The PDK used here is ASAP7 with modified .lib files: the timing, capacitance and power values were changed, while the .lef, .gds and wire RC files are unchanged. All results below are for the modified .lib, and differ from what the original PDK gives.

===== src/rtl/gcd_pkg.sv =====
// Shared constants for the subtract-based GCD controller and its datapath.
// State encoding, operand-mux select values and operand width.
package gcd_pkg;

  localparam int GCD_W = 4;

  localparam logic SEL_EXT = 1'b0;
  localparam logic SEL_SUB = 1'b1;

  typedef enum logic [2:0] {
    IDLE = 3'd0,
    LOAD = 3'd1,
    CMP  = 3'd2,
    SUBX = 3'd3,
    SUBY = 3'd4,
    DONE = 3'd5,
    ERR  = 3'd6
  } state_t;

endpackage


===== src/rtl/gcd_ctrl.sv =====
// Control FSM for the 4-bit subtract-based GCD datapath: drives operand muxes
// and load enables, consumes compare flags, flags zero operands and timeouts.
//
//   state | meaning
//   IDLE  | waiting for go
//   LOAD  | capture external operands into x and y, clear iter
//   CMP   | evaluate eq/lt/zero and choose the next step
//   SUBX  | x <= x - y, iter += 1
//   SUBY  | y <= y - x, iter += 1
//   DONE  | load result register from x, one-cycle done pulse
//   ERR   | zero operand or timeout; err held until the next go
module gcd_ctrl
  import gcd_pkg::*;
#(
  parameter int ITER_W   = 4,
  parameter int MAX_ITER = 15
) (
  input  logic              clk,
  input  logic              rst,
  input  logic              go,
  input  logic              eq,
  input  logic              lt,
  input  logic              zero,
  output logic              x_sel,
  output logic              y_sel,
  output logic              x_ld,
  output logic              y_ld,
  output logic              out_ld,
  output logic              busy,
  output logic              done,
  output logic              err,
  output logic [ITER_W-1:0] iter
);

  // MAX_ITER must stay below 2**ITER_W so the counter can never wrap.
  localparam logic [ITER_W-1:0] MAX_ITER_V = ITER_W'(MAX_ITER);

  state_t state;
  state_t state_nxt;

  always_ff @(posedge clk) begin
    if (rst) begin
      state <= IDLE;
    end else begin
      state <= state_nxt;
    end
  end

  always_comb begin
    state_nxt = state;
    unique case (state)
      IDLE: if (go) state_nxt = LOAD;
      LOAD: state_nxt = CMP;
      CMP: begin
        if (zero)                    state_nxt = ERR;
        else if (eq)                 state_nxt = DONE;
        else if (iter == MAX_ITER_V) state_nxt = ERR;
        else if (lt)                 state_nxt = SUBY;
        else                         state_nxt = SUBX;
      end
      SUBX: state_nxt = CMP;
      SUBY: state_nxt = CMP;
      DONE: state_nxt = go ? LOAD : IDLE;
      ERR:  if (go) state_nxt = LOAD;
      default: state_nxt = IDLE;
    endcase
  end

  always_comb begin
    x_sel  = SEL_EXT;
    y_sel  = SEL_EXT;
    x_ld   = 1'b0;
    y_ld   = 1'b0;
    out_ld = 1'b0;
    busy   = 1'b0;
    done   = 1'b0;
    err    = 1'b0;
    unique case (state)
      IDLE: ;
      LOAD: begin
        x_ld = 1'b1;
        y_ld = 1'b1;
        busy = 1'b1;
      end
      CMP: busy = 1'b1;
      SUBX: begin
        x_sel = SEL_SUB;
        x_ld  = 1'b1;
        busy  = 1'b1;
      end
      SUBY: begin
        y_sel = SEL_SUB;
        y_ld  = 1'b1;
        busy  = 1'b1;
      end
      DONE: begin
        out_ld = 1'b1;
        done   = 1'b1;
      end
      ERR: err = 1'b1;
      default: ;
    endcase
  end

  // iter holds in IDLE/DONE/ERR so the last run's count stays observable.
  always_ff @(posedge clk) begin
    if (rst) begin
      iter <= '0;
    end else begin
      unique case (state)
        LOAD:       iter <= '0;
        SUBX, SUBY: iter <= iter + 1'b1;
        default:    iter <= iter;
      endcase
    end
  end

endmodule


===== config.mk =====
export PLATFORM = asap7
export DESIGN_NAME = gcd_ctrl
export DESIGN_NICKNAME = d
export VERILOG_FILES = /design/src/rtl/gcd_pkg.sv /design/src/rtl/gcd_ctrl.sv
export SDC_FILE = /design/constraint.sdc
export NUM_CORES = 1
export LEC_CHECK = 0
export BUFFER_PORTS_ARGS = -buffer_cell BUFx2_ASAP7_75t_R
export CORE_AREA = 2 2 6.1 6.3
export CORNER = TC
export DETAILED_ROUTE_END_ITERATION = 16
export DIE_AREA = 0 0 8.1 8.3
export PLACE_DENSITY = 0.79
export SYNTH_ARGS = -nofsm -noshare
export SYNTH_HDL_FRONTEND = slang
export SYNTH_SLANG_ARGS = --single-unit
export TC_NLDM_LIB_FILES = /design/modified/asap7sc7p5t_AO_RVT_TT_nldm_211120.lib /design/modified/asap7sc7p5t_INVBUF_RVT_TT_nldm_220122.lib /design/modified/asap7sc7p5t_OA_RVT_TT_nldm_211120.lib /design/modified/asap7sc7p5t_SIMPLE_RVT_TT_nldm_211120.lib /design/modified/asap7sc7p5t_SEQ_RVT_TT_nldm_220123.lib

===== constraint.sdc =====
# times in ps, capacitances in fF
create_clock -name clk -period 327 [get_ports clk]
set_input_delay 65.4 -clock clk [delete_from_list [all_inputs] [get_ports clk]]
set_output_delay 65.4 -clock clk [all_outputs]
set_load 2 [all_outputs]

===== asap7_excerpts/config.mk =====
# Excerpt of asap7/config.mk
# A value set with ?= is a default, which the design's own settings replace.
export DONT_USE_CELLS          = *x1p*_ASAP7* *xp*_ASAP7*
export DONT_USE_CELLS          += SDF* ICG*
export MIN_ROUTING_LAYER       ?= M2
export MIN_CLK_ROUTING_LAYER   ?= M4
export MAX_ROUTING_LAYER       ?= M7

===== asap7_excerpts/tech.lef =====
# Excerpt of asap7/lef/asap7_tech_1x_201209.lef
LAYER M2
  TYPE ROUTING ;
  DIRECTION HORIZONTAL ;
  WIDTH 0.018 ;
  PITCH 0.045 0.036 ;
END M2
LAYER M3
  TYPE ROUTING ;
  DIRECTION VERTICAL ;
  PITCH 0.036 ;
  WIDTH 0.018 ;
END M3
LAYER M4
  TYPE ROUTING ;
  DIRECTION HORIZONTAL ;
  PITCH 0.048 ;
  WIDTH 0.024 ;
END M4
LAYER M5
  TYPE ROUTING ;
  DIRECTION VERTICAL ;
  PITCH 0.048 ;
  WIDTH 0.024 ;
END M5
LAYER M6
  TYPE ROUTING ;
  DIRECTION HORIZONTAL ;
  PITCH 0.064 ;
  WIDTH 0.032 ;
END M6
LAYER M7
  TYPE ROUTING ;
  DIRECTION VERTICAL ;
  PITCH 0.064 ;
  WIDTH 0.032 ;
  TYPE ROUTING ;
  DIRECTION VERTICAL ;
END M7
# Excerpt of asap7/lef/asap7sc7p5t_28_R_1x_220121a.lef
SITE asap7sc7p5t
  CLASS CORE ;
  SIZE 0.054 BY 0.270 ;
END asap7sc7p5t

===== asap7_excerpts/setRC.tcl =====
# Excerpt of asap7/setRC.tcl
# kohm/um and fF/um, for estimates until the routed wires are extracted.
set_layer_rc -layer M2 -resistance 4.62311E-02 -capacitance 1.84542E-01
set_layer_rc -layer M3 -resistance 3.63251E-02 -capacitance 1.53955E-01
set_layer_rc -layer M4 -resistance 2.03083E-02 -capacitance 1.89434E-01
set_layer_rc -layer M5 -resistance 1.93005E-02 -capacitance 1.71593E-01
set_layer_rc -layer M6 -resistance 1.18619E-02 -capacitance 1.76146E-01
set_layer_rc -layer M7 -resistance 1.25311E-02 -capacitance 1.47030E-01
set_wire_rc -signal -resistance 3.23151E-02 -capacitance 1.73323E-01
set_wire_rc -clock -resistance 5.13971E-02 -capacitance 1.44549E-01

===== asap7_excerpts/modified/cells.lib =====
/* modified .lib: these are not the original PDK's values */
/* Excerpt of the modified library that the flow read. Cells: for some kinds of gate, the type with
   the most total area after synthesis (run 1). Some cells of the worst setup path after synthesis
   (run 1) are included. Some of that path's arcs have their delay table, with only the index points
   near the path's slews and loads. The other tables are samples, cut to their first index points.
   All files have the units and conditions of the first. Other cells, attributes and tables are
   omitted. */
/* /design/modified/asap7sc7p5t_AO_RVT_TT_nldm_211120.lib (modified) */
library (asap7sc7p5t_AO_RVT_TT_nldm_211120) {
  delay_model : table_lookup;
  capacitive_load_unit (1,ff);
  leakage_power_unit : "1pW";
  time_unit : "1ps";
  voltage_unit : "1V";
  nom_voltage : 0.7;
  lu_table_template (delay_template_7x7_x1) {
    variable_1 : input_net_transition;
    variable_2 : total_output_net_capacitance;
  }
  cell (AO21x1_ASAP7_75t_R) {
    area : 0.08748;
    leakage_power () {
      value : 143.173;
    }
    pin (Y) {
      direction : output;
      function : "(A1 * A2) + (B)";
      timing () {
        related_pin : "A1";
        timing_sense : positive_unate;
        timing_type : combinational;
        cell_rise (delay_template_7x7_x1) {
          index_1 ("5, 10");
          index_2 ("0.72, 1.44");
          values ( \
            "17.6699, 21.1381", \
            "18.844, 22.3105" \
          );
        }
      }
    }
    pin (A1) {
      direction : input;
      capacitance : 0.522663;
      rise_capacitance : 0.522663;
      fall_capacitance : 0.51463;
    }
    pin (A2) {
      direction : input;
      capacitance : 0.535819;
      rise_capacitance : 0.535819;
      fall_capacitance : 0.535433;
    }
    pin (B) {
      direction : input;
      capacitance : 0.536493;
      rise_capacitance : 0.530639;
      fall_capacitance : 0.536493;
    }
  }
}
/* /design/modified/asap7sc7p5t_INVBUF_RVT_TT_nldm_220122.lib (modified) */
library (asap7sc7p5t_INVBUF_RVT_TT_nldm_211120) {
  lu_table_template (delay_template_7x7_x1) {
    variable_1 : input_net_transition;
    variable_2 : total_output_net_capacitance;
  }
  power_lut_template (power_template_7x7_x1) {
    variable_1 : input_transition_time;
    variable_2 : total_output_net_capacitance;
  }
  cell (BUFx3_ASAP7_75t_R) {
    area : 0.08748;
    pin (Y) {
      direction : output;
      function : "A";
      timing () {
        related_pin : "A";
        timing_sense : positive_unate;
        timing_type : combinational;
        cell_rise (delay_template_7x7_x1) {
          index_1 ("20, 40");
          index_2 ("5.76, 11.52");
          values ( \
            "28.309, 36.4993", \
            "33.946, 42.2394" \
          );
        }
      }
    }
    pin (A) {
      direction : input;
      capacitance : 0.572927;
      rise_capacitance : 0.572927;
      fall_capacitance : 0.572905;
    }
  }
  cell (BUFx6f_ASAP7_75t_R) {
    area : 0.1458;
    leakage_power () {
      value : 720.319;
    }
    pin (Y) {
      direction : output;
      function : "A";
      internal_power () {
        related_pin : "A";
        rise_power (power_template_7x7_x1) {
          index_1 ("5, 10");
          index_2 ("2.88, 5.76, 11.52");
          values ( \
            "0.736057, 0.769399, 0.802654", \
            "0.720904, 0.751852, 0.785493" \
          );
        }
      }
    }
    pin (A) {
      direction : input;
      capacitance : 1.09461;
      rise_capacitance : 1.09354;
      fall_capacitance : 1.09461;
    }
  }
  cell (INVx1_ASAP7_75t_R) {
    area : 0.04374;
    leakage_power () {
      value : 71.6223;
    }
    pin (Y) {
      direction : output;
      function : "!A";
      timing () {
        related_pin : "A";
        timing_sense : negative_unate;
        timing_type : combinational;
        cell_fall (delay_template_7x7_x1) {
          index_1 ("20, 40, 80");
          index_2 ("1.44, 2.88");
          values ( \
            "14.9792, 20.6099", \
            "19.9613, 27.5332", \
            "26.564, 37.1802" \
          );
        }
      }
    }
    pin (A) {
      direction : input;
      capacitance : 0.409152;
      rise_capacitance : 0.409152;
      fall_capacitance : 0.408967;
    }
  }
}
/* /design/modified/asap7sc7p5t_OA_RVT_TT_nldm_211120.lib (modified) */
library (asap7sc7p5t_OA_RVT_TT_nldm_211120) {
  lu_table_template (delay_template_7x7_x1) {
    variable_1 : input_net_transition;
    variable_2 : total_output_net_capacitance;
  }
  cell (OA21x2_ASAP7_75t_R) {
    area : 0.10206;
    pin (Y) {
      direction : output;
      function : "(A1 * B) + (A2 * B)";
      timing () {
        related_pin : "A1";
        timing_sense : positive_unate;
        timing_type : combinational;
        cell_fall (delay_template_7x7_x1) {
          index_1 ("5, 10");
          index_2 ("1.44, 2.88");
          values ( \
            "24.8135, 28.4394", \
            "26.1215, 29.7373" \
          );
        }
      }
    }
    pin (A1) {
      direction : input;
      capacitance : 0.42156;
      rise_capacitance : 0.41583;
      fall_capacitance : 0.42156;
    }
    pin (A2) {
      direction : input;
      capacitance : 0.444517;
      rise_capacitance : 0.443782;
      fall_capacitance : 0.444517;
    }
    pin (B) {
      direction : input;
      capacitance : 0.435217;
      rise_capacitance : 0.435217;
      fall_capacitance : 0.429484;
    }
  }
  cell (OAI21x1_ASAP7_75t_R) {
    area : 0.11664;
    leakage_power () {
      value : 228.339;
    }
    pin (Y) {
      direction : output;
      function : "(!A1 * !A2) + (!B)";
    }
    pin (A1) {
      direction : input;
      capacitance : 0.845424;
      rise_capacitance : 0.845424;
      fall_capacitance : 0.833758;
    }
    pin (A2) {
      direction : input;
      capacitance : 0.723898;
      rise_capacitance : 0.723898;
      fall_capacitance : 0.723841;
    }
    pin (B) {
      direction : input;
      capacitance : 0.950524;
      rise_capacitance : 0.948898;
      fall_capacitance : 0.950524;
    }
  }
}
/* /design/modified/asap7sc7p5t_SIMPLE_RVT_TT_nldm_211120.lib (modified) */
library (asap7sc7p5t_SIMPLE_RVT_TT_nldm_211120) {
  lu_table_template (delay_template_7x7_x1) {
    variable_1 : input_net_transition;
    variable_2 : total_output_net_capacitance;
  }
  power_lut_template (power_template_7x7_x1) {
    variable_1 : input_transition_time;
    variable_2 : total_output_net_capacitance;
  }
  cell (AND2x2_ASAP7_75t_R) {
    area : 0.08748;
    leakage_power () {
      value : 244.151;
    }
    pin (Y) {
      direction : output;
      function : "(A * B)";
      timing () {
        related_pin : "A";
        timing_sense : positive_unate;
        timing_type : combinational;
        cell_fall (delay_template_7x7_x1) {
          index_1 ("10, 20, 40");
          index_2 ("1.44, 2.88");
          values ( \
            "22.1595, 25.4528", \
            "25.928, 29.1021", \
            "32.7014, 35.9669" \
          );
        }
      }
    }
    pin (A) {
      direction : input;
      capacitance : 0.391494;
      rise_capacitance : 0.391494;
      fall_capacitance : 0.380783;
    }
    pin (B) {
      direction : input;
      capacitance : 0.426321;
      rise_capacitance : 0.42608;
      fall_capacitance : 0.426321;
    }
  }
  cell (NAND2x1_ASAP7_75t_R) {
    area : 0.08748;
    leakage_power () {
      value : 91.2355;
    }
    pin (Y) {
      direction : output;
      function : "(!A) + (!B)";
      timing () {
        related_pin : "A";
        timing_sense : negative_unate;
        timing_type : combinational;
        cell_rise (delay_template_7x7_x1) {
          index_1 ("5, 10, 20");
          index_2 ("0.72, 1.44, 2.88");
          values ( \
            "9.96202, 12.8076, 18.3579", \
            "11.6088, 14.5478, 20.0796", \
            "15.1207, 18.0043, 23.6046" \
          );
        }
      }
      internal_power () {
        related_pin : "B";
        rise_power (power_template_7x7_x1) {
          index_1 ("5, 10");
          index_2 ("0.72, 1.44, 2.88");
          values ( \
            "0.180322, 0.187495, 0.193305", \
            "0.173228, 0.178848, 0.185349" \
          );
        }
      }
    }
    pin (A) {
      direction : input;
      capacitance : 0.910968;
      rise_capacitance : 0.910968;
      fall_capacitance : 0.877653;
    }
    pin (B) {
      direction : input;
      capacitance : 0.911105;
      rise_capacitance : 0.909736;
      fall_capacitance : 0.911105;
    }
  }
  cell (NOR2x1_ASAP7_75t_R) {
    area : 0.08748;
    leakage_power () {
      value : 136.224;
    }
    pin (Y) {
      direction : output;
      function : "(!A * !B)";
      timing () {
        related_pin : "A";
        timing_sense : negative_unate;
        timing_type : combinational;
        cell_rise (delay_template_7x7_x1) {
          index_1 ("5, 10, 20");
          index_2 ("0.72, 1.44");
          values ( \
            "9.68598, 12.614", \
            "11.2552, 14.2064", \
            "13.7466, 17.0305" \
          );
        }
      }
    }
    pin (A) {
      direction : input;
      capacitance : 0.921251;
      rise_capacitance : 0.886644;
      fall_capacitance : 0.921251;
    }
    pin (B) {
      direction : input;
      capacitance : 0.935806;
      rise_capacitance : 0.935806;
      fall_capacitance : 0.933533;
    }
  }
  cell (OR4x1_ASAP7_75t_R) {
    area : 0.10206;
    leakage_power () {
      value : 153.671;
    }
    pin (Y) {
      direction : output;
      function : "(A) + (B) + (C) + (D)";
      timing () {
        related_pin : "A";
        timing_sense : positive_unate;
        timing_type : combinational;
        cell_rise (delay_template_7x7_x1) {
          index_1 ("5, 10, 20");
          index_2 ("0.72, 1.44");
          values ( \
            "10.1224, 12.4216", \
            "11.3935, 13.682", \
            "13.5797, 15.8695" \
          );
        }
      }
    }
    pin (A) {
      direction : input;
      capacitance : 0.608098;
      rise_capacitance : 0.608098;
      fall_capacitance : 0.604348;
    }
    pin (B) {
      direction : input;
      capacitance : 0.562892;
      rise_capacitance : 0.551895;
      fall_capacitance : 0.562892;
    }
    pin (C) {
      direction : input;
      capacitance : 0.558733;
      rise_capacitance : 0.54777;
      fall_capacitance : 0.558733;
    }
    pin (D) {
      direction : input;
      capacitance : 0.578577;
      rise_capacitance : 0.565888;
      fall_capacitance : 0.578577;
    }
  }
  cell (XNOR2x2_ASAP7_75t_R) {
    area : 0.16038;
    leakage_power () {
      value : 286.21;
    }
    pin (Y) {
      direction : output;
      function : "(A * B) + (!A * !B)";
      timing () {
        related_pin : "A";
        timing_sense : positive_unate;
        timing_type : combinational;
        when : "B";
        cell_rise (delay_template_7x7_x1) {
          index_1 ("5, 10");
          index_2 ("1.44, 2.88, 5.76");
          values ( \
            "19.6628, 22.9812, 28.6799", \
            "20.6995, 24.0175, 29.7173" \
          );
        }
      }
    }
    pin (A) {
      direction : input;
      capacitance : 0.865663;
      rise_capacitance : 0.86187;
      fall_capacitance : 0.865663;
    }
    pin (B) {
      direction : input;
      capacitance : 0.83691;
      rise_capacitance : 0.83691;
      fall_capacitance : 0.743835;
    }
  }
}
/* /design/modified/asap7sc7p5t_SEQ_RVT_TT_nldm_220123.lib (modified) */
library (asap7sc7p5t_SEQ_RVT_TT_nldm_220123) {
  lu_table_template (delay_template_7x7) {
    variable_1 : input_net_transition;
    variable_2 : total_output_net_capacitance;
  }
  power_lut_template (passive_power_template_7x1) {
    variable_1 : input_transition_time;
  }
  cell (DFFHQNx1_ASAP7_75t_R) {
    area : 0.2916;
    leakage_power () {
      value : 362.984;
    }
    pin (QN) {
      direction : output;
      function : "IQN";
      timing () {
        related_pin : "CLK";
        timing_sense : non_unate;
        timing_type : rising_edge;
        cell_rise (delay_template_7x7) {
          index_1 ("5, 10");
          index_2 ("1.44, 2.88");
          values ( \
            "45.0299, 51.9346", \
            "46.536, 53.4422" \
          );
        }
      }
    }
    pin (CLK) {
      direction : input;
      capacitance : 0.417768;
      rise_capacitance : 0.417531;
      fall_capacitance : 0.417768;
      internal_power () {
        when : "(!D * !QN)";
        fall_power (passive_power_template_7x1) {
          index_1 ("5, 10, 20");
          values ( \
            "0.941093, 0.935464, 0.92579" \
          );
        }
      }
    }
    pin (D) {
      direction : input;
      capacitance : 0.491763;
      rise_capacitance : 0.491763;
      fall_capacitance : 0.489021;
    }
    ff (IQN,IQNN) {
      clocked_on : "CLK";
      next_state : "!D";
    }
  }
}

Results with the modified .lib:
# Use of the excerpt's cells after synthesis (run 1)
# cell_type n area_um2
set synth_cell_usage {}
lappend synth_cell_usage {DFFHQNx1 7 2.041}
lappend synth_cell_usage {BUFx6f 5 0.729}
lappend synth_cell_usage {NAND2x1 7 0.612}
lappend synth_cell_usage {AND2x2 6 0.525}
lappend synth_cell_usage {AO21x1 5 0.437}
lappend synth_cell_usage {OR4x1 4 0.408}
lappend synth_cell_usage {INVx1 8 0.350}
lappend synth_cell_usage {OAI21x1 2 0.233}
lappend synth_cell_usage {OA21x2 2 0.204}
lappend synth_cell_usage {XNOR2x2 1 0.160}
lappend synth_cell_usage {BUFx3 1 0.087}
lappend synth_cell_usage {NOR2x1 1 0.087}
lappend synth_cell_usage {{types not in the excerpt (13)} 25 2.508}
lappend synth_cell_usage {total 74 8.384}

# Worst setup path after synthesis (run 1), arc by arc
# Ideal clock, no wire load.
dict set report synth_launch {
  kind {register to output}
  launch_clock_arrival_ps 0.0
}
# cell_type pins edges input_slew_ps fanout output_load_fF arc_delay_ps out_arrival_ps
set synth_path_arcs {}
lappend synth_path_arcs {DFFHQNx1 CLK->QN rise->rise 0.0 3 2.12 46.8 46.8}
lappend synth_path_arcs {BUFx3 A->Y rise->rise 26.6 10 6.46 31.2 77.9}
lappend synth_path_arcs {INVx1 A->Y rise->fall 24.4 4 2.21 19.3 97.3}
lappend synth_path_arcs {AND2x2 A->Y fall->fall 22.5 1 0.42 24.5 121.8}
lappend synth_path_arcs {OA21x2 A1->Y fall->fall 7.1 1 0.49 23.0 144.8}
lappend synth_path_arcs {BUFx2 A->Y fall->fall 8.5 1 2.00 21.9 166.6}
dict set report synth_capture {
  arrival_time_ps 166.6
  t_required_ps 261.6
  path_slack_ps 95.0
}

Results with the modified .lib:
==> results of run 1 <==
## how the worst max path moves through the flow
stage	startpoint	end	cells after the start
after floorplan	state[2]	y_ld	5
after global placement	state[0]	y_ld	4
after detailed placement	state[0]	y_ld	4
after CTS	state[0]	y_ld	4
after global routing	state[0]	y_ld	4
final	state[0]	y_ld	4
## area by class of cell
type	count	area [um^2]	share of cell area, %
clock buffers	3	0.219	2.27
clock inverters	1	0.0437	0.453
inverters	10	0.481	4.98
multi-input cells	47	4.75	49.2
flip-flops and latches	7	2.04	21.1
well taps	30	0.875	9.06
repair buffers	17	1.24	12.8
## placed cells by master (no fill, tap or decap)
cell type             netlist  layout
OR4x1_ASAP7_75t_R           4       4
AND3x1_ASAP7_75t_R          4       4
NOR2x1_ASAP7_75t_R          1       1
INVx3_ASAP7_75t_R           1       1
OR2x2_ASAP7_75t_R           1       1
AO22x1_ASAP7_75t_R          1       1
NAND2x2_ASAP7_75t_R         1       1
AO21x1_ASAP7_75t_R          5       5
OAI21x1_ASAP7_75t_R         2       2
AND4x1_ASAP7_75t_R          2       2
INVx1_ASAP7_75t_R           8       9
DFFHQNx1_ASAP7_75t_R        7       7
OA21x2_ASAP7_75t_R          2       2
NAND2x1_ASAP7_75t_R         7       7
OA211x2_ASAP7_75t_R         1       1
AOI21x1_ASAP7_75t_R         3       3
AO32x1_ASAP7_75t_R          2       2
XNOR2x2_ASAP7_75t_R         1       1
AND2x2_ASAP7_75t_R          6       6
BUFx2_ASAP7_75t_R           4      20
OR3x1_ASAP7_75t_R           3       3
AOI221x1_ASAP7_75t_R        1       1
INVx2_ASAP7_75t_R           1       1
## cell families (layout without fill, tap and decap cells)
group / Yosys count / after routing / share of synthesized area [%]
buf+inv: 20 / 31 / 19.0
flops: 7 / 7 / 24.3
compound gates: 17 / 17 / 22.8
xor+xnor: 1 / 1 / 1.91
simple gates: 29 / 29 / 32.0
## power groups by stage
stage / sequential, mW / clock (mW) / combinational [mW]
floorplan: 0.0467 / 0 / 0.0238
global placement: 0.0497 / 0 / 0.0221
detailed placement: 0.0498 / 0 / 0.0223
CTS: 0.0485 / 0.0233 / 0.0223
global route: 0.0486 / 0.0244 / 0.0232
finish: 0.0485 / 0.0232 / 0.0220
## per-layer routing
layer | wire, um | share of wire, %
M7 | 0 | 0
M6 | 0 | 0
M5 | 4 | 2.4
M4 | 23 | 14
M3 | 81 | 49
M2 | 55 | 34
## cell usage after synthesis (all sizes together) (2+ instances only)
cell	count	area share (%)
AO32	2	2.8
AOI21	3	4.2
DFFHQN	7	24
AND4	2	2.4
BUF	10	13
AND2	6	6.3
AND3	4	4.2
AO21	5	5.2
OR3	3	3.1
OR4	4	4.9
OAI21	2	2.8
NAND2	8	9.0
INV	10	5.7
OA21	2	2.4
## flip-flops by register name, indices dropped and copies added, names as in the netlist
signal	cells
state	3
iter	4
## critical path: stages, from the launching register on
cell	delay, ps
DFFHQNx1_ASAP7_75t_R	74
INVx1_ASAP7_75t_R	40
AND2x2_ASAP7_75t_R	32
OA21x2_ASAP7_75t_R	24
BUFx2_ASAP7_75t_R	22
## stage by stage
stage	util [%]	setup WS [ps]	instance area (um^2)
3_5_place_dp	58.0	70.9	9.39
2_1_floorplan	-	95.0	8.38
6_report	59.6	29.3	9.65
5_1_grt	59.6	19.6	9.65
4_1_cts	59.6	29.3	9.65
3_3_place_gp	58.0	74.6	9.39
==> results_dict.tcl, run 1 <==
set metrics [dict create \
    outcome "finished, final reports clean" \
    critical_path_required_ps 262 \
    floorplan.die_area_um2 67.2 \
    largest_net_degree_at_the_start_of_global_routing 13 \
    m3_usage_pct 6.55 \
    insertedDiodeCount 0 \
    grt_usage_pct 3.24 \
    combinational_share_of_power_pct 23.5 \
    number_of_buffers_created_by_cts 3 \
    grt_use_m4_pct 3.00 \
    whs_ps 44.5 \
    clock_tree_from_tritoncts "done" \
    min_period_ps 298 \
    detail_route.drc_violations 0 \
    syn_nets 80 \
    die_w_um 8.10 \
    drt-pass1-iter-count 2 \
    hp-class "in2reg" \
    unrepaired_setup_endpoints_after_global_routing "no" \
    grt-busiest-layer "M3" \
    peakVddDrop_mv 2.69 \
    critical_path.reg2reg.startpoint "state[2]" \
    setup.reg_to_reg.worst_slack_ps 116 \
    num_io_pins 18 \
    viasPerCell 5.50 \
    io_buffers 17 \
    critPathArrivalTime_ps 232 \
    setup-tns-final_ps 0 \
    total_leakage_power_nw 13.0 \
    clock_tree.buffer_depth 2 \
    globalRouteOverflowTotal 0 \
    fmaxAchievable_mhz 3360 \
    max-cap-violations 0 \
    synth-main-ff-cell "DFFHQNx1_ASAP7_75t_R" \
    instances_no_fill 115 \
    finalSetupViolations 0 \
    post-route-period-util_pct 91.0 \
    hold_path_end "state[1]" \
    crit_path_end_kind "output port" \
    worst_slew_pin_slew_ps 82.9 \
    postSynth.asyncResetShare_pct 0 \
    power.density_nw_per_um2 9710 \
    die_height_um 8.30 \
    routed_wirelength_um 164 \
    count_of_filler_cells_inserted_in_the_layout 112 \
    cts_post_setup_buffers_inserted 0 \
    cts_root_buf "BUFx2_ASAP7_75t_R" \
    post_synth_num_cell_types 25 \
    nNetsFinal 92 \
    cts_max_level 1 \
    cts_hold_repair.buffers 0 \
    total_power_mw 0.0937 \
    syn-cell-area_um2 8.38 \
    crit_type "reg2out" \
    grt_use_m2_pct 5.75 \
    netlist_instances 74 \
    syn2layout_area_growth_pct 15.1 \
    post-dp-hpwl_um 138 \
    r2r.worst_path.cells 4 \
    avgRoutedWirePerCell_um 1.43 \
    clock_latency_ps 38 \
    clk_pin_slew_worst_paths_ps 15 \
    critPathMaxFanout 11 \
    grt_pass1_vias 630 \
    fin_skew_ps 1.98 \
    fp-row-count 15 \
    route.antenna.remaining_nets 0 \
    via_count 633 \
    fraction_of_layout_instances_using_a_drive_strength_above_1_pct 40.0 \
    ctsResizeCount 0 \
    routabilityCongestion 0.533 \
    synth_seq_cells 7 \
    core_area_um2 16.2 \
    synth.yosys.seq_area_share_pct 24.3 \
    pwr-share-seq_pct 51.7 \
    placed_cells 111 \
    timing.rr.end "state[1]" \
    max-slew-margin-rel_pct 74.1 \
    internal_power_mw 0.0725 \
    yosysWarningCount 1 \
    timing.hold.worst.start "rst" \
    netSwitchingFraction_pct 22.6 \
    post_synth.cell_area_avg_um2 0.113 \
    initial_drt_markers 26 \
    grt_pass1_wl_um 282 \
    startpoint_type "flop" \
    slew_viol_final 0 \
    clock_power_share_pct 24.8 \
    start_util_pct 51.8 \
    p_sw_mw 0.0212 \
    hold_depth 2 \
    cts.sink_count 7 \
    finalHoldViolations 0 \
]
(Power assumes the default switching activity.)
==> inputs of run 2 (changes only) <==
GPL_TIMING_DRIVEN = 0   (was unset)
HOLD_SLACK_MARGIN = 10.0   (was unset)
SETUP_SLACK_MARGIN = 40.0   (was unset)
Results with the modified .lib:
==> results_dict.tcl, run 2 (synthesis results as in run 1) <==
set metrics [dict create \
    mostFrequentLayoutCell "BUFx2_ASAP7_75t_R" \
    largest_net_degree_at_the_start_of_global_routing 11 \
    globalRouteOverflowTotal 0 \
    clk_pin_slew_worst_paths_ps 15 \
    register_ranked_first_by_flip_flop_count "iter" \
    grt_use_m4_pct 2.94 \
    io_buffers 17 \
    route.antenna.remaining_nets 0 \
    worst_slew_pin_slew_ps 49.2 \
    total_power_mw 0.100 \
    hp-class "in2reg" \
    cts_hold_repair.buffers 0 \
    crit_path_end_kind "output port" \
    crit_type "reg2out" \
    grt_pass1_vias 658 \
    number_of_buffers_created_by_cts 3 \
    p_sw_mw 0.0222 \
    viasPerCell 5.52 \
    fraction_of_layout_instances_using_a_drive_strength_above_1_pct 48.5 \
    cts.sink_count 7 \
    avgRoutedWirePerCell_um 1.35 \
    fp-row-count 15 \
    combinational_share_of_power_pct 31.4 \
    max-slew-margin-rel_pct 84.6 \
    critical_path_required_ps 262 \
    grt_pass1_wl_um 279 \
    setup.reg_to_reg.worst_slack_ps 110 \
    fmaxAchievable_mhz 3580 \
    start_util_pct 51.8 \
    insertedDiodeCount 0 \
    drt-pass1-iter-count 2 \
    via_count 701 \
    floorplan.die_area_um2 67.2 \
    routed_wirelength_um 171 \
    clock_power_share_pct 23.2 \
    syn2layout_area_growth_pct 31.3 \
    r2r.worst_path.cells 7 \
    grt_use_m2_pct 6.22 \
    count_of_filler_cells_inserted_in_the_layout 103 \
    placed_cells 121 \
    startpoint_type "flop" \
    min_period_ps 279 \
    dp_worst_setup_slack_ps 68.2 \
    die_w_um 8.10 \
    outcome "finished, final reports clean" \
    total_leakage_power_nw 18.4 \
    core_area_um2 16.2 \
    finalHoldViolations 0 \
    post-dp-hpwl_um 137 \
    setup.worst_path.start "state[2]" \
    max-cap-violations 0 \
    clock_latency_ps 39 \
    critPathMaxFanout 10 \
    fin_skew_ps 1.90 \
    cts_max_level 1 \
    initial_drt_markers 56 \
    most-common-layout-cells "24 x BUFx2_ASAP7_75t_R, 8 x INVx1_ASAP7_75t_R, 7 x NAND2x1_ASAP7_75t_R, 7 x DFFHQNx1_ASAP7_75t_R" \
    netSwitchingFraction_pct 22.1 \
    grt_usage_pct 3.27 \
    finalSetupViolations 0 \
    die_height_um 8.30 \
    grt-busiest-layer "M2" \
    critPathArrivalTime_ps 214 \
    clock_tree_from_tritoncts "done" \
    num_io_pins 18 \
    timing.rr.end "iter[3]" \
    instances_no_fill 127 \
    slew_viol_final 0 \
    biggestRegsByFlops "iter: 4 flops, state: 3 flops" \
    peakVddDrop_mv 2.18 \
    post-route-period-util_pct 85.3 \
    m3_usage_pct 6.04 \
    critical_path.reg2reg.startpoint "state[2]" \
    setup-tns-final_ps 0 \
    pwr-share-seq_pct 45.4 \
    crit_path_end "y_ld" \
    cts_root_buf "BUFx2_ASAP7_75t_R" \
    power.density_nw_per_um2 9090 \
    largest_reg_flops 4 \
    routabilityCongestion 0.488 \
    clock_tree.buffer_depth 2 \
    final.setup.worst_slack_ps 48.0 \
    unrepaired_setup_endpoints_after_global_routing "no" \
    detail_route.drc_violations 0 \
    hold_depth 2 \
    internal_power_mw 0.0779 \
    nNetsFinal 104 \
]
run 2: changes by cell type in the layout (fill, tap and decap cells not counted):
cell                previous run  this run
BUFx2_ASAP7_75t_R             20        24
BUFx3_ASAP7_75t_R              0         2
BUFx6f_ASAP7_75t_R             0         6
INVx1_ASAP7_75t_R              9         8
INVx2_ASAP7_75t_R              1         2
run 2: cell type report:
| type | count | area, um^2 | area share (%) |
|---|---|---|---|
| multi-input cells | 47 | 4.75 | 43.2 |
| flip-flops and latches | 7 | 2.04 | 18.5 |
| repair buffers | 19 | 1.41 | 12.8 |
| plain buffers | 10 | 1.17 | 10.6 |
| well taps | 30 | 0.875 | 7.95 |
| inverters | 10 | 0.496 | 4.50 |
| clock buffers | 3 | 0.219 | 1.99 |
| clock inverters | 1 | 0.0437 | 0.397 |
run 2: how the worst min path moves through the flow:
stage                    end  startpoint  slack, ps
floorplan           state[1]         rst         61
detailed placement   iter[2]     iter[2]         69
global route        state[1]         rst         42
global placement     iter[2]     iter[2]         68
CTS                 state[1]         rst         43
finish              state[1]         rst         44
run 2: repair_timing:
| action | 4_1_cts | 5_1_grt |
|---|---|---|
| endpoints found under the setup margin | 2 | 1 |
| resized for setup | 2 | 1 |
| setup buffers | 1 | 1 |
| hold endpoints to repair | 0 | 0 |
run 2: through the flow:
step / cell area [um^2] / hold WS (ps) / utilization [%]
global route: 11.0 / 42.1 / 68.0
floorplan: 8.38 / 61.4 / -
finish: 11.0 / 43.8 / 68.0
CTS: 10.9 / 43.2 / 67.3
global placement: 10.5 / 68.0 / 64.9
detailed placement: 10.5 / 68.9 / 64.9
run 2: critical path, cell delays in order (launching register included):
cell	delay (ps)
DFFHQNx1_ASAP7_75t_R	50
BUFx6f_ASAP7_75t_R	26
INVx2_ASAP7_75t_R	13
AND2x2_ASAP7_75t_R	22
OA21x2_ASAP7_75t_R	23
BUFx2_ASAP7_75t_R	19
BUFx2_ASAP7_75t_R	22
run 2: power by group through the flow:
stage / logic (mW) / clock network, mW / registers, mW
4_1_cts: 0.0312 / 0.0233 / 0.0454
6_report: 0.0314 / 0.0232 / 0.0454
2_1_floorplan: 0.0238 / 0 / 0.0467
5_1_grt: 0.0330 / 0.0247 / 0.0454
3_5_place_dp: 0.0306 / 0 / 0.0468
3_3_place_gp: 0.0304 / 0 / 0.0467
run 2: metal layers:
metal  wire (um)  share of wire, %
M7             0                 0
M6             0                 0
M5             4               2.3
M4            23                13
M3            81                47
M2            61                36
==> inputs of run 3 (changes only) <==
CORE_AREA = 2 2 6.2 6.4   (was 2 2 6.1 6.3)
DIE_AREA = 0 0 8.2 8.4   (was 0 0 8.1 8.3)
PLACE_DENSITY = 0.76   (was 0.79)
clock period = 320 ps   (was 327 ps; I/O delays follow)
Results with the modified .lib:
==> results_dict.tcl, run 3 (synthesis results as in run 1) <==
set metrics [dict create \
    outcome "finished, final reports clean" \
    unrepaired_setup_endpoints_after_global_routing "no" \
    setup-tns-final_ps 0 \
    p_sw_mw 0.0239 \
    critical_path.slowest_cell "DFFHQNx1_ASAP7_75t_R" \
    clock_power_share_pct 24.6 \
    hp-class "in2reg" \
    total_power_mw 0.105 \
    initial_drt_markers 12 \
    largest_reg_flops 4 \
    pwr-share-seq_pct 44.2 \
    max-cap-violations 0 \
    grt_pass1_wl_um 278 \
    fin_skew_ps 3.72 \
    crit_path_end "y_ld" \
    peakVddDrop_mv 2.63 \
    timing.rr.end "iter[3]" \
    most-common-layout-cells "24 x BUFx2_ASAP7_75t_R, 7 x NAND2x1_ASAP7_75t_R, 7 x DFFHQNx1_ASAP7_75t_R" \
    clk_pin_slew_worst_paths_ps 18 \
    finalSetupViolations 0 \
    crit_path_end_kind "output port" \
    fmaxAchievable_mhz 3660 \
    r2r.worst_path.cells 6 \
    clock_tree_from_tritoncts "done" \
    post-dp-hpwl_um 134 \
    placed_cells 121 \
    syn2layout_area_growth_pct 32.9 \
    finalHoldViolations 0 \
    finish.utilization_pct 67.0 \
    globalRouteOverflowTotal 0 \
    grt_usage_pct 3.15 \
    avgRoutedWirePerCell_um 1.30 \
    number_of_buffer_and_inverter_stages_on_the_critical_path 4 \
    start_util_pct 50.4 \
    route.antenna.remaining_nets 0 \
    whs_ps 39.2 \
    timing.hold.worst.start "rst" \
    routed_wirelength_um 167 \
    core_area_um2 16.6 \
    register_ranked_first_by_flip_flop_count "iter" \
    critPathArrivalTime_ps 209 \
    insertedDiodeCount 0 \
    viasPerCell 5.34 \
    floorplan.die_area_um2 68.9 \
    cts_root_buf "BUFx2_ASAP7_75t_R" \
    worst_slew_pin_slew_ps 40.7 \
    critical_path.reg2reg.startpoint "state[0]" \
    critPathMostFrequentCell "BUFx2_ASAP7_75t_R" \
    clock_latency_ps 40 \
    critical-path-max-stage-delay_ps 51 \
    crit_type "reg2out" \
    post-route-period-util_pct 85.3 \
    critical_path_required_ps 256 \
    power.density_nw_per_um2 9400 \
    combinational_share_of_power_pct 31.1 \
    largest_net_degree_at_the_start_of_global_routing 11 \
    timing.critical_path.cells "BUFx6f -> INVx2 -> AND2x2 -> OA21x2 -> BUFx2 -> BUFx2" \
    io_buffers 17 \
    mostFrequentLayoutCell "BUFx2_ASAP7_75t_R" \
    min_period_ps 273 \
    die_w_um 8.20 \
    internal_power_mw 0.0807 \
    setup.worst_path.start "state[2]" \
    max-slew-margin-rel_pct 87.3 \
    cpLargestDelayFamily "buffers and inverters" \
    slew_viol_final 0 \
    number_of_buffers_created_by_cts 3 \
    netSwitchingFraction_pct 22.9 \
    cp.depth 6 \
    cts_hold_repair.buffers 0 \
    routabilityCongestion 0.483 \
    clock_tree.buffer_depth 2 \
    grt_pass1_vias 634 \
    die_height_um 8.40 \
    fraction_of_layout_instances_using_a_drive_strength_above_1_pct 51.0 \
    cts.sink_count 7 \
    num_io_pins 18 \
    count_of_filler_cells_inserted_in_the_layout 115 \
    via_count 683 \
    critPathMaxFanout 4 \
    detail_route.drc_violations 0 \
    drt-pass1-iter-count 2 \
    setup.reg_to_reg.worst_slack_ps 111 \
    biggestRegsByFlops "iter: 4 flops, state: 3 flops" \
    nNetsFinal 105 \
    startpoint_type "flop" \
    instances_no_fill 128 \
    total_leakage_power_nw 18.9 \
    fp-row-count 15 \
    cts_max_level 1 \
]
==> run 3: cell count changes in the layout (fill, tap and decap cells not counted), sizes merged <==
cell  delta
BUF      +1
==> run 3: timing repair <==
action,CTS,global route
setup buffers,3,0
gates cloned,0,0
setup endpoints to repair,2,1
gates resized for setup,3,1
==> run 3: through the flow <==
step / instance area, um^2 / setup slack, ps
floorplan: 8.38 / 89.4
global placement: 10.5 / 62.8
detailed placement: 10.5 / 62.4
CTS: 11.1 / 44.8
global route: 11.1 / 42.3
finish: 11.1 / 46.9
==> run 3: area by class of cell <==
cell class | instances | area [um^2] | area share, %
Multi-Input combinational cell | 47 | 4.75 | 42.7
Sequential cell | 7 | 2.04 | 18.3
Timing Repair Buffer | 20 | 1.50 | 13.5
Buffer | 10 | 1.17 | 10.5
Tap cell | 30 | 0.875 | 7.85
Inverter | 10 | 0.510 | 4.58
Clock buffer | 3 | 0.219 | 1.96
Clock inverter | 1 | 0.0729 | 0.654
==> run 3: metal layers <==
metal  global-route usage, %  vias up  wire (um)  part of all wire [%]
M7                         0        -          0                     0
M6                         0        0          0                     0
M5                     0.857        0          4                   2.4
M4                      3.07       13         21                    13
M3                      5.55       31         78                    47
M2                      6.08      346         62                    37
M1                         -      293          -                     -
==> run 3: worst min-delay path by stage <==
stage                           to  slack (ps)  cells after the start
after floorplan           state[1]          60                      1
after global placement     iter[2]          68                      2
after detailed placement   iter[2]          69                      2
after CTS                 state[1]          40                      2
after global routing      state[1]          39                      2
final                     state[2]          39                      2
==> run 3: power by group through the flow <==
stage               clock (mW)  sequential [mW]  combinational [mW]
finish                  0.0258           0.0463              0.0326
global route            0.0270           0.0463              0.0339
CTS                     0.0258           0.0463              0.0327
detailed placement           0           0.0478              0.0313
global placement             0           0.0478              0.0311
floorplan                    0           0.0477              0.0243
